$ cat src/rtl/weight_mem_loader_pkg.sv
// Shared encodings for the weight memory loader: FSM states and error codes.
package weight_mem_loader_pkg;

  typedef enum logic [1:0] {
    ST_IDLE = 2'd0,
    ST_LOAD = 2'd1,
    ST_DONE = 2'd2
  } state_t;

  localparam logic [1:0] ERR_NONE       = 2'b00;
  localparam logic [1:0] ERR_EARLY_LAST = 2'b01;
  localparam logic [1:0] ERR_NO_LAST    = 2'b10;

endpackage

$ cat src/rtl/weight_mem_loader.sv
// Streams weight words into one neuron's weight memory as registered single-word writes.
// state | meaning
// IDLE  | waiting for cfg_start, tready low
// LOAD  | accepting words, busy high, one write per accepted word
// DONE  | single cycle: done pulse, final write visible
module weight_mem_loader
  import weight_mem_loader_pkg::*;
#(
  parameter int addressWidth = 10,
  parameter int dataWidth    = 16,
  parameter int numWeight    = 784,
  parameter int idWidth      = 8
) (
  input  logic                    clk,
  input  logic                    rst_n,
  input  logic                    cfg_start,
  input  logic [idWidth-1:0]      cfg_layer,
  input  logic [idWidth-1:0]      cfg_neuron,
  input  logic [dataWidth-1:0]    s_weight_tdata,
  input  logic                    s_weight_tvalid,
  input  logic                    s_weight_tlast,
  output logic                    s_weight_tready,
  output logic                    wen,
  output logic [addressWidth:0]   waddr,
  output logic [dataWidth-1:0]    win,
  output logic [idWidth-1:0]      wlayer,
  output logic [idWidth-1:0]      wneuron,
  output logic                    busy,
  output logic                    done,
  output logic [1:0]              err
);

  localparam int CW = addressWidth + 1;
  localparam logic [CW-1:0] LAST_IDX = CW'(numWeight - 1);

  logic [1:0]            r_rst_sync;
  logic                  w_rst_n;
  state_t                r_state;
  state_t                w_state_nxt;
  logic [CW-1:0]         r_cnt;
  logic [1:0]            r_err;
  logic [idWidth-1:0]    r_layer;
  logic [idWidth-1:0]    r_neuron;
  logic                  r_wen;
  logic [CW-1:0]         r_waddr;
  logic [dataWidth-1:0]  r_win;
  logic                  w_accept;
  logic                  w_end;

  // Reset asserts immediately but releases two clocks later, aligned to clk.
  always_ff @(posedge clk or negedge rst_n) begin
    if (!rst_n) r_rst_sync <= 2'b00;
    else        r_rst_sync <= {r_rst_sync[0], 1'b1};
  end
  assign w_rst_n = r_rst_sync[1];

  assign w_accept = (r_state == ST_LOAD) && s_weight_tvalid;
  assign w_end    = w_accept && ((r_cnt == LAST_IDX) || s_weight_tlast);

  always_ff @(posedge clk or negedge w_rst_n) begin
    if (!w_rst_n) r_state <= ST_IDLE;
    else          r_state <= w_state_nxt;
  end

  always_comb begin
    w_state_nxt = r_state;
    case (r_state)
      ST_IDLE: if (cfg_start) w_state_nxt = ST_LOAD;
      ST_LOAD: if (w_end)     w_state_nxt = ST_DONE;
      ST_DONE:                w_state_nxt = ST_IDLE;
      default:                w_state_nxt = ST_IDLE;
    endcase
  end

  always_ff @(posedge clk or negedge w_rst_n) begin
    if (!w_rst_n) begin
      r_cnt    <= '0;
      r_err    <= ERR_NONE;
      r_layer  <= '0;
      r_neuron <= '0;
      r_wen    <= 1'b0;
      r_waddr  <= '0;
      r_win    <= '0;
    end else begin
      if ((r_state == ST_IDLE) && cfg_start) begin
        r_layer  <= cfg_layer;
        r_neuron <= cfg_neuron;
        r_cnt    <= '0;
        r_err    <= ERR_NONE;
      end
      // The counter stops at numWeight because tready falls with the last accept.
      if (w_accept) begin
        r_cnt <= r_cnt + 1'b1;
        if (r_cnt == LAST_IDX) begin
          if (!s_weight_tlast) r_err <= ERR_NO_LAST;
        end else if (s_weight_tlast) begin
          r_err <= ERR_EARLY_LAST;
        end
      end
      r_wen   <= w_accept;
      r_waddr <= w_accept ? r_cnt : '0;
      r_win   <= w_accept ? s_weight_tdata : '0;
    end
  end

  assign s_weight_tready = (r_state == ST_LOAD);
  assign busy            = (r_state == ST_LOAD);
  assign done            = (r_state == ST_DONE);
  assign wen             = r_wen;
  assign waddr           = r_waddr;
  assign win             = r_win;
  assign wlayer          = r_layer;
  assign wneuron         = r_neuron;
  assign err             = r_err;

endmodule

$ cat config.mk
export PLATFORM = asap7
export DESIGN_NAME = weight_mem_loader
export DESIGN_NICKNAME = d
export VERILOG_FILES = /design/src/rtl/weight_mem_loader_pkg.sv /design/src/rtl/weight_mem_loader.sv
export SDC_FILE = /design/constraint.sdc
export NUM_CORES = 1
export LEC_CHECK = 0
export ABC_AREA = 1
export BUFFER_PORTS_ARGS = -buffer_cell BUFx4_ASAP7_75t_R
export CAP_MARGIN = 25
export CORE_MARGIN = 2
export CORE_UTILIZATION = 48
export CORNER = WC
export CTS_CLUSTER_DIAMETER = 5
export CTS_CLUSTER_SIZE = 24
export DETAILED_ROUTE_END_ITERATION = 7
export PLACE_DENSITY = 0.78
export SLEW_MARGIN = 10
export SYNTH_ARGS = -nofsm -noshare
export SYNTH_HDL_FRONTEND = slang
export SYNTH_SLANG_ARGS = --single-unit
$ cat constraint.sdc
# times in ps, capacitances in fF
create_clock -name clk -period 350 [get_ports clk]
set_input_delay 35 -clock clk [delete_from_list [all_inputs] [get_ports clk]]
set_output_delay 35 -clock clk [all_outputs]
set_load 0.5 [all_outputs]
==> flow_metrics.py, run 1 <==
metrics = {
    "sta": {
        "grt_setup_unrepaired": "true",
        "finalSetupViolCount": 2,
        "tightest_slew_ps": 99.7,
        "fin_ws_ps": -1.61,
        "max_freq_mhz": 2840,
        "fin_crit_sh_pct": 100,
        "finalSetupTns_ps": -2.77,
        "slew_headroom_pct": 68.9,
        "fin_skew_ps": 9.82,
        "finalCriticalPeriod_ps": 352,
        "hold_viol_final": 0,
        "maxSlewViolCount": 0,
    },
    "setup_path": {
        "cpPeakStageDelay_ps": 105,
        "critPathLaunchType": "flip-flop",
        "worst_r2r_startpoint": "r_state[0]",
        "crit_required_ps": 418,
        "critPathMaxFanout": 5,
        "rr_endpoint": "r_cnt[1]",
        "cp.depth": 8,
        "path_cells": "BUFx3 > NOR2x2 > BUFx6f > NAND2x2 > BUFx6f > NOR2x2 > OR3x1 > OA21x2",
        "cpMaxStageDelayCell": "DFFASRHQNx1",
        "r2r_setup_slack_ps": -2,
        "reg2reg_depth": 8,
        "crit_type": "flip-flop to flip-flop",
        "endpoint_kind": "flip-flop",
        "path_buf_inv": 3,
        "crit_start": "r_state[0]",
        "endpoint": "r_cnt[1]",
        "critPathTopFamily": "buffers and inverters",
        "worstPathArrival_ps": 420,
    },
    "cts": {
        "h-tree-depth": 3,
        "clk_pin_slew_ps": 54,
        "cts_tree": "built",
        "cts-root-buf": "BUFx2",
        "clk_latency_ps": 95,
        "clock-sinks": 61,
        "cts_buffers": 9,
        "clk_path_buf_depth": 2,
    },
    "routing": {
        "wirelength_um": 920,
        "drc": 0,
        "vias": 3063,
        "routed_via_density": 5.25,
        "drt_iter0_drc": 108,
        "ant_nets": 0,
        "drtPass1Iterations": 3,
        "routedWlPerCell_um": 1.58,
    },
    "power_and_ir_drop": {
        "leakagePower_nw": 676,
        "vdd_ir_drop_max_mv": 2.71,
        "powerDensity_mw_per_mm2": 8730,
    },
    "hold_path": {
        "hp-class": "input pin to flip-flop",
    },
    "yosys": {
        "postSynthCellCount": 263,
        "ys_seq_elements": 61,
        "synth_top_area_share_pct": 57.9,
        "ys_async_sr_fraction_pct": 100,
        "yosysMostFrequentCell": "INVx1",
        "syn_area_um2": 39.9,
        "synth_top_cell_by_area": "DFFASRHQNx1",
        "syn_area_per_cell_um2": 0.152,
        "yosys-top-cells-area": "DFFASRHQNx1 58%, NOR2x1 8.1%, INVx1 7.1%",
        "synth_ff_type": "DFFASRHQNx1",
        "synth_cell_type_count": 27,
        "ys_seq_area_share_pct": 57.9,
        "yosys_warnings": 1,
        "synth_common_cells": "65 x INVx1, 61 x DFFASRHQNx1, 37 x NOR2x1",
    },
    "job": {
        "drv_cap": 0,
    },
    "die": {
        "die_x_um": 13.1,
        "coreArea_um2": 80.4,
        "initial_core_util_pct": 49.7,
        "die_h_um": 13.1,
        "fp-row-count": 33,
        "dieArea_um2": 172,
        "io_pins": 86,
    },
    "grt": {
        "grt_pass1_vias": 3021,
        "grt_pass1_wl_um": 1500,
        "grt_max_degree": 26,
        "grt-ovfl-total": 0,
        "grt_usage_pct": 6.63,
    },
    "placement": {
        "place_area_um2": 53.6,
        "io_buffers": 85,
        "dp_hpwl_um": 652,
        "gp_congestion": 0.530,
    },
    "layout": {
        "drive_gt1_share_pct": 44.9,
        "post-route-cell-area_um2": 61.3,
        "antenna_cells": 0,
        "area_growth_pct": 53.6,
        "final_nets": 549,
        "n_fill_cell": 375,
        "register_area_um2": 23.1,
        "multiInputGateArea_um2": 12.3,
    },
    "outcome": {
        "outcome": "complete, but fails checks",
        "failed_checks": "negative setup slack",
    },
}
-- state kept, by name, summed over array words and instances, names as in the netlist --
signal / count
err: 2
r_cnt: 11
r_rst_sync: 2
r_state: 2
waddr: 11
wen: 1
win: 16
wlayer: 8
wneuron: 8
-- logic make-up (layout without fill, tap and decap cells) --
kind of cell	Yosys count	in the layout	synth area share, %
AO/OA/AOI/OAI	37	37	9.32
flip-flops	61	61	57.9
buffers and inverters	78	271	11.2
AND/OR/NAND/NOR	86	86	21.4
other	1	62	0.110
-- area by class of cell --
type	count	area share [%]
repair buffers	189	27.6
clock buffers	9	1.07
well taps	66	3.14
clock inverters	7	0.999
tie cells	62	4.43
multi-input cells	123	20.2
flip-flops and latches	61	37.7
inverters	66	4.83
-- layout by cell type, fill, tap and decap left out, types with 8 or more instances in the layout --
cell / n
AND3x1: 20
BUFx6f: 8
BUFx4: 82
AO21x1: 21
NOR2x1: 36
DFFASRHQNx1: 61
BUFx3: 10
BUFx2: 97
INVx1: 63
TIEHIx1: 62
-- tightest hold or removal path, delay by kind of cell --
family | cells | cell delay (ps)
buffers and inverters | 2 | 53
AO/OA/AOI/OAI | 1 | 27
AND/OR/NAND/NOR | 1 | 18
-- through the flow --
stage	util, %	hold slack (ps)	power, mW	setup WS [ps]	std cells
after floorplan	-	6.75	0.326	6.55	324
after global placement	66.7	33.8	0.406	11.6	486
after detailed placement	66.7	34.0	0.410	4.93	486
after CTS	75.2	0.0879	0.526	-6.29	576
after global routing	76.3	0.807	0.559	-11.5	583
final	76.3	5.51	0.535	-1.61	583
-- power breakdown --
| group | switching [mW] | internal [mW] |
|---|---|---|
| clock network | 0.0645 | 0.0287 |
| logic | 0.104 | 0.143 |
| registers | 0.0224 | 0.172 |
-- layer usage --
metal | GRT usage (%) | wire length [um]
M2 | 13.8 | 328
M4 | 3.26 | 102
M3 | 13.3 | 452
M6 | 0 | 0
M5 | 2.03 | 36
M7 | 0 | 0
-- what timing repair did --
action / CTS / global route
pin swaps: 1 / 5
endpoints found under the hold margin: 38 / 2
setup endpoints to repair: 4 / 19
resized for setup: 5 / 14
hold buffers: 67 / 2
setup buffers: 6 / 5
gates cloned: 1 / 0
-- worst min-delay path by stage --
stage	from	endpoint	depth (start not counted)
2_1_floorplan	rst_n	r_rst_sync[0]	0
3_3_place_gp	rst_n	r_rst_sync[1]	1
3_5_place_dp	rst_n	r_rst_sync[0]	1
4_1_cts	cfg_neuron[5]	wneuron[5]	3
5_1_grt	s_weight_tlast	err[1]	4
6_report	s_weight_tlast	err[1]	4
Power figures use the tool's default switching activity.
==> inputs of run 2 (changes only) <==
--- a/config.mk
+++ b/config.mk
@@ -6,15 +6,14 @@
 export NUM_CORES = 1
 export LEC_CHECK = 0
 export ABC_AREA = 1
-export BUFFER_PORTS_ARGS = -buffer_cell BUFx4_ASAP7_75t_R
 export CAP_MARGIN = 25
 export CORE_MARGIN = 2
-export CORE_UTILIZATION = 48
+export CORE_UTILIZATION = 42
 export CORNER = WC
 export CTS_CLUSTER_DIAMETER = 5
 export CTS_CLUSTER_SIZE = 24
 export DETAILED_ROUTE_END_ITERATION = 7
-export PLACE_DENSITY = 0.78
+export DONT_BUFFER_PORTS = 1
 export SLEW_MARGIN = 10
 export SYNTH_ARGS = -nofsm -noshare
 export SYNTH_HDL_FRONTEND = slang
==> flow_metrics.py, run 2 (synthesis gave the netlist of run 1 again) <==
metrics = {
    "outcome": {
        "outcome": "completed",
    },
    "sta": {
        "hold_viol_final": 0,
        "maxSlewViolCount": 0,
        "tightest_slew_ps": 112,
        "finalSetupViolCount": 0,
        "slew_headroom_pct": 64.9,
        "fin_skew_ps": 8.43,
        "finalCriticalPeriod_ps": 348,
        "fin_crit_sh_pct": 99.5,
        "max_freq_mhz": 2870,
        "grt_setup_unrepaired": "true",
        "fin_ws_ps": 1.79,
    },
    "layout": {
        "largest_reg_flops": 16,
        "area_growth_pct": 36.9,
        "n_fill_cell": 496,
        "drive_gt1_share_pct": 37.5,
        "mostFrequentLayoutCells": "132 x BUFx2, 64 x INVx1, 62 x TIEHIx1",
        "layout_commonest_cell": "BUFx2",
        "antenna_cells": 0,
        "final_nets": 491,
    },
    "cts": {
        "h-tree-depth": 3,
        "cts-root-buf": "BUFx2",
        "clock-sinks": 61,
        "clk_path_buf_depth": 2,
        "cts_buffers": 9,
        "clk_pin_slew_ps": 47,
        "cts_tree": "built",
        "clk_latency_ps": 93,
    },
    "placement": {
        "io_buffers": 0,
        "place_ws_ps": 0.690,
        "gp_congestion": 0.559,
        "dp_hpwl_um": 593,
    },
    "die": {
        "fp-row-count": 35,
        "die_x_um": 13.7,
        "initial_core_util_pct": 43.7,
        "dieArea_um2": 189,
        "die_h_um": 13.7,
        "io_pins": 86,
        "coreArea_um2": 91.3,
    },
    "setup_path": {
        "worst_r2r_startpoint": "r_state[0]",
        "r2r_setup_slack_ps": 2,
        "reg2reg_depth": 7,
        "rr_endpoint": "r_cnt[1]",
        "endpoint_kind": "flip-flop",
        "critPathMaxFanout": 6,
        "critPathLaunchType": "flip-flop",
        "crit_required_ps": 417,
        "worstPathArrival_ps": 415,
        "crit_type": "flip-flop to flip-flop",
    },
    "routing": {
        "wirelength_um": 831,
        "routed_via_density": 5.29,
        "drt_iter0_drc": 100,
        "drc": 0,
        "vias": 2800,
        "ant_nets": 0,
        "drtPass1Iterations": 3,
        "routedWlPerCell_um": 1.57,
    },
    "grt": {
        "grt_max_degree": 26,
        "grt_usage_pct": 5.52,
        "grt_pass1_wl_um": 1360,
        "grt_pass1_vias": 2765,
        "grt-ovfl-total": 0,
    },
    "power_and_ir_drop": {
        "total_power_mw": 0.478,
        "powerDensity_mw_per_mm2": 8750,
        "leakagePower_nw": 505,
        "vdd_ir_drop_max_mv": 2.72,
    },
    "hold_path": {
        "holdPathStages": 4,
        "whs_endpoint": "win[10]",
        "hp-start": "s_weight_tdata[10]",
        "hp-class": "input pin to flip-flop",
    },
    "job": {
        "drv_cap": 0,
    },
}
-- run 2: worst max-delay path, cell delays in order (launching register included) --
cell and delay (ps):
DFFASRHQNx1 102, BUFx3 40, NOR2x2 26, NAND2x2 33
BUFx6f 42, NOR2x1 19, OR3x1 27, OA21x2 33
-- run 2: timing repair --
item / 4_1_cts / 5_1_grt
setup buffers: 1 / 1
hold buffers: 101 / 7
setup endpoints to repair: 4 / 8
endpoints found under the hold margin: 44 / 7
resized for setup: 1 / 5
pin swaps: 0 / 2
-- run 2: worst max-delay path by stage --
stage / slack [ps] / startpoint / depth (start not counted) / end
6_report: 2 / r_state[0] / 7 / r_cnt[1]
5_1_grt: -7 / r_state[0] / 7 / r_cnt[1]
4_1_cts: 0.3 / r_state[0] / 3 / s_weight_tready
3_5_place_dp: 0.7 / r_state[0] / 7 / r_cnt[9]
3_3_place_gp: 7 / r_state[0] / 7 / r_cnt[9]
2_1_floorplan: 7 / r_state[1] / 6 / r_cnt[7]
-- run 2: area by class of cell --
cell class / count / area, um^2 / share of cell area (%)
Timing Repair Buffer: 131 / 10.1 / 18.4
Clock inverter: 3 / 0.219 / 0.400
Tie cell: 62 / 2.71 / 4.96
Tap cell: 70 / 2.04 / 3.74
Sequential cell: 61 / 23.1 / 42.3
Multi-Input combinational cell: 123 / 12.3 / 22.5
Clock buffer: 13 / 1.25 / 2.29
Inverter: 66 / 2.95 / 5.39
-- run 2: stage by stage --
step	utilization, %	hold WS, ps	setup TNS [ps]	std cells	instance area (um^2)
floorplan	-	6.75	0	324	42.6
global placement	49.2	6.83	0	403	44.9
detailed placement	49.2	6.83	0	403	44.9
CTS	59.0	-13.2	0	521	53.9
global route	59.8	0.0526	-31.7	529	54.6
finish	59.8	10.4	0	529	54.6
-- run 2: routing by layer --
| metal | vias up | global-route usage, % | wire length [um] | share of wire [%] |
|---|---|---|---|---|
| M1 | 1100 | - | - | - |
| M5 | 0 | 3.10 | 63 | 7.6 |
| M6 | 0 | 0 | 0 | 0 |
| M3 | 136 | 11.1 | 409 | 49 |
| M2 | 1502 | 10.4 | 288 | 35 |
| M4 | 62 | 2.53 | 69 | 8.3 |
| M7 | - | 0 | 0 | 0 |
-- run 2: report_power, final --
part           switching [mW]  total, mW  internal [mW]
clock network          0.0565      0.104         0.0476
registers              0.0219      0.194          0.172
logic                  0.0911      0.180         0.0888
total                   0.169      0.478          0.308
==> inputs of run 3 (changes only) <==
--- a/config.mk
+++ b/config.mk
@@ -5,7 +5,6 @@
 export SDC_FILE = /design/constraint.sdc
 export NUM_CORES = 1
 export LEC_CHECK = 0
-export ABC_AREA = 1
 export CAP_MARGIN = 25
 export CORE_MARGIN = 2
 export CORE_UTILIZATION = 42
==> flow_metrics.py, run 3 <==
metrics = {
    "die": {
        "coreArea_um2": 86.3,
        "dieArea_um2": 181,
        "die_h_um": 13.5,
        "fp-row-count": 34,
        "die_x_um": 13.5,
        "io_pins": 86,
        "initial_core_util_pct": 43.6,
    },
    "power_and_ir_drop": {
        "vdd_ir_drop_max_mv": 2.96,
        "powerDensity_mw_per_mm2": 8380,
        "total_power_mw": 0.442,
        "leakagePower_nw": 520,
    },
    "routing": {
        "routedWlPerCell_um": 1.63,
        "drc": 0,
        "dr_wl_m4_um": 73,
        "routed_via_density": 5.39,
        "wl_m3_um": 399,
        "vias": 2747,
        "drtPass1Iterations": 4,
        "wirelength_um": 832,
        "drt_iter0_drc": 60,
        "ant_nets": 0,
        "dr.max_layer_used": "M5",
        "wl_m2_um": 289,
    },
    "setup_path": {
        "critPathMaxFanout": 5,
        "cpPeakStageDelay_ps": 103,
        "path_buf_inv": 1,
        "critPathTopFamily": "simple AND/OR/NAND/NOR gates",
        "crit_required_ps": 441,
        "endpoint_kind": "flip-flop",
        "path_cells": "OR4x2 > BUFx4f > OR3x1 > OR5x1 > AO21x1",
        "worstPathArrival_ps": 476,
        "critPathLaunchType": "flip-flop",
        "cpMaxStageDelayCell": "DFFASRHQNx1",
        "crit_type": "flip-flop to flip-flop",
    },
    "layout": {
        "antenna_cells": 0,
        "layout_commonest_cell": "BUFx2",
        "mostFrequentLayoutCells": "126 x BUFx2, 62 x TIEHIx1, 61 x DFFASRHQNx1",
        "largest_reg_flops": 16,
        "drive_gt1_share_pct": 45.5,
        "area_growth_pct": 40.2,
        "final_nets": 474,
    },
    "cts": {
        "h-tree-depth": 3,
        "clock-sinks": 61,
        "cts-root-buf": "BUFx2",
        "clk_latency_ps": 94,
        "clk_path_buf_depth": 2,
        "clk_pin_slew_ps": 51,
        "cts_buffers": 9,
        "cts_tree": "built",
    },
    "sta": {
        "max_freq_mhz": 2590,
        "fin_ws_ps": -35.5,
        "fin_crit_sh_pct": 110,
        "grt_setup_unrepaired": "true",
        "finalSetupViolCount": 9,
        "hold_slack_ps": 5.68,
        "hold_viol_final": 0,
        "fin_skew_ps": 8.40,
        "finalCriticalPeriod_ps": 385,
        "slew_headroom_pct": 66.7,
        "finalSetupTns_ps": -234,
        "tightest_slew_ps": 107,
        "maxSlewViolCount": 0,
    },
    "yosys": {
        "syn_area_per_cell_um2": 0.150,
        "yosys_warnings": 1,
        "synth_cell_type_count": 24,
        "synth_top_cell_by_area": "DFFASRHQNx1",
        "synth_common_cells": "63 x INVx1, 61 x DFFASRHQNx1, 41 x AND2x2",
        "postSynthCellCount": 251,
        "synth_ff_type": "DFFASRHQNx1",
        "yosys-top-cells-area": "DFFASRHQNx1 61%, AND2x2 9.5%, INVx1 7.3%",
        "yosysMostFrequentCell": "INVx1",
        "synth_top_area_share_pct": 61.5,
        "ys_seq_area_share_pct": 61.5,
        "syn_area_um2": 37.6,
        "ys_async_sr_fraction_pct": 100,
        "ys_seq_elements": 61,
    },
    "grt": {
        "grt_max_degree": 29,
        "grt_pass1_vias": 2693,
        "grt_usage_pct": 5.88,
        "grt-ovfl-total": 0,
        "grt_pass1_wl_um": 1350,
    },
    "outcome": {
        "outcome": "complete, but fails checks",
        "failed_checks": "negative setup slack",
    },
    "job": {
        "drv_cap": 0,
    },
    "placement": {
        "gp_congestion": 0.530,
        "io_buffers": 0,
        "dp_hpwl_um": 593,
    },
    "hold_path": {
        "hp-class": "input pin to flip-flop",
    },
}
==> run 3: cell count changes in the layout (fill, tap and decap cells not counted), moves of 5 or more <==
cell / previous run / this run
NOR2x1: 37 / 9
NAND2x1: 6 / 1
AND2x2: 5 / 41
BUFx2: 132 / 126
NAND2x2: 5 / 0
AND3x1: 20 / 5
AO21x1: 21 / 26
AOI21x1: 7 / 2
==> run 3: layout make-up <==
cell class	count	area [um^2]
multi-input cells	115	11.0
clock inverters	4	0.335
fillers	479	33.5
clock buffers	12	1.24
flip-flops and latches	61	23.1
well taps	68	1.98
inverters	63	2.81
tie cells	62	2.71
repair buffers	125	9.52
==> run 3: through the flow <==
stage / area, um^2 / util [%] / setup slack, ps / std cells
6_report: 52.7 / 61.1 / -35.5 / 510
5_1_grt: 52.7 / 61.1 / -42.1 / 510
4_1_cts: 52.1 / 60.4 / -36.1 / 504
3_5_place_dp: 43.8 / 50.8 / -28.3 / 398
3_3_place_gp: 43.8 / 50.8 / -24.9 / 398
2_1_floorplan: 40.5 / - / -71.1 / 312
==> run 3: cell families (layout without fill, tap and decap cells) <==
family | after synthesis | in the layout | share of synthesized area [%]
flip-flops | 61 | 61 | 61.5
AND/OR/NAND/NOR | 76 | 76 | 18.7
AO/OA/AOI/OAI | 39 | 39 | 10.2
other | 1 | 62 | 0.116
buffers and inverters | 74 | 204 | 9.46
==> run 3: path summary, 6_finish.rpt <==
path,from,cells past startpoint,slack [ps],end
max,r_cnt[1],5,-35,r_cnt[9]
min,s_weight_tlast,4,6,err[1]
max reg2reg,r_cnt[1],5,-35,r_cnt[9]
min reg2reg,r_rst_sync[0],1,69,r_rst_sync[1]
max in group asynchronous,r_rst_sync[1],2,132,r_state[0]
min in group asynchronous,rst_n,5,11,r_rst_sync[0]
==> run 3: where the power goes <==
group | internal, mW | leakage (nW) | switching (mW) | total, mW
combinational | 0.0724 | 369 | 0.0736 | 0.146
sequential | 0.171 | 125 | 0.0127 | 0.184
clock | 0.0510 | 25.6 | 0.0605 | 0.111
==> run 3: worst min-delay path: stages <==
cell     delay [ps]
BUFx2            19
BUFx2            26
OR5x1            36
OAI21x1          14
==> run 3: metal layers <==
metal	vias to the layer above	track usage, %
M6	0	0
M1	1069	-
M4	70	2.19
M3	160	11.5
M5	0	3.57
M7	-	0
M2	1448	11.7
==> run 3: timing repair <==
| item | CTS | global route |
|---|---|---|
| hold endpoints to repair | 42 | 3 |
| pin swaps | 0 | 5 |
| resized for setup | 3 | 7 |
| hold buffers | 89 | 3 |
| setup buffers | 1 | 3 |
| endpoints found under the setup margin | 41 | 31 |
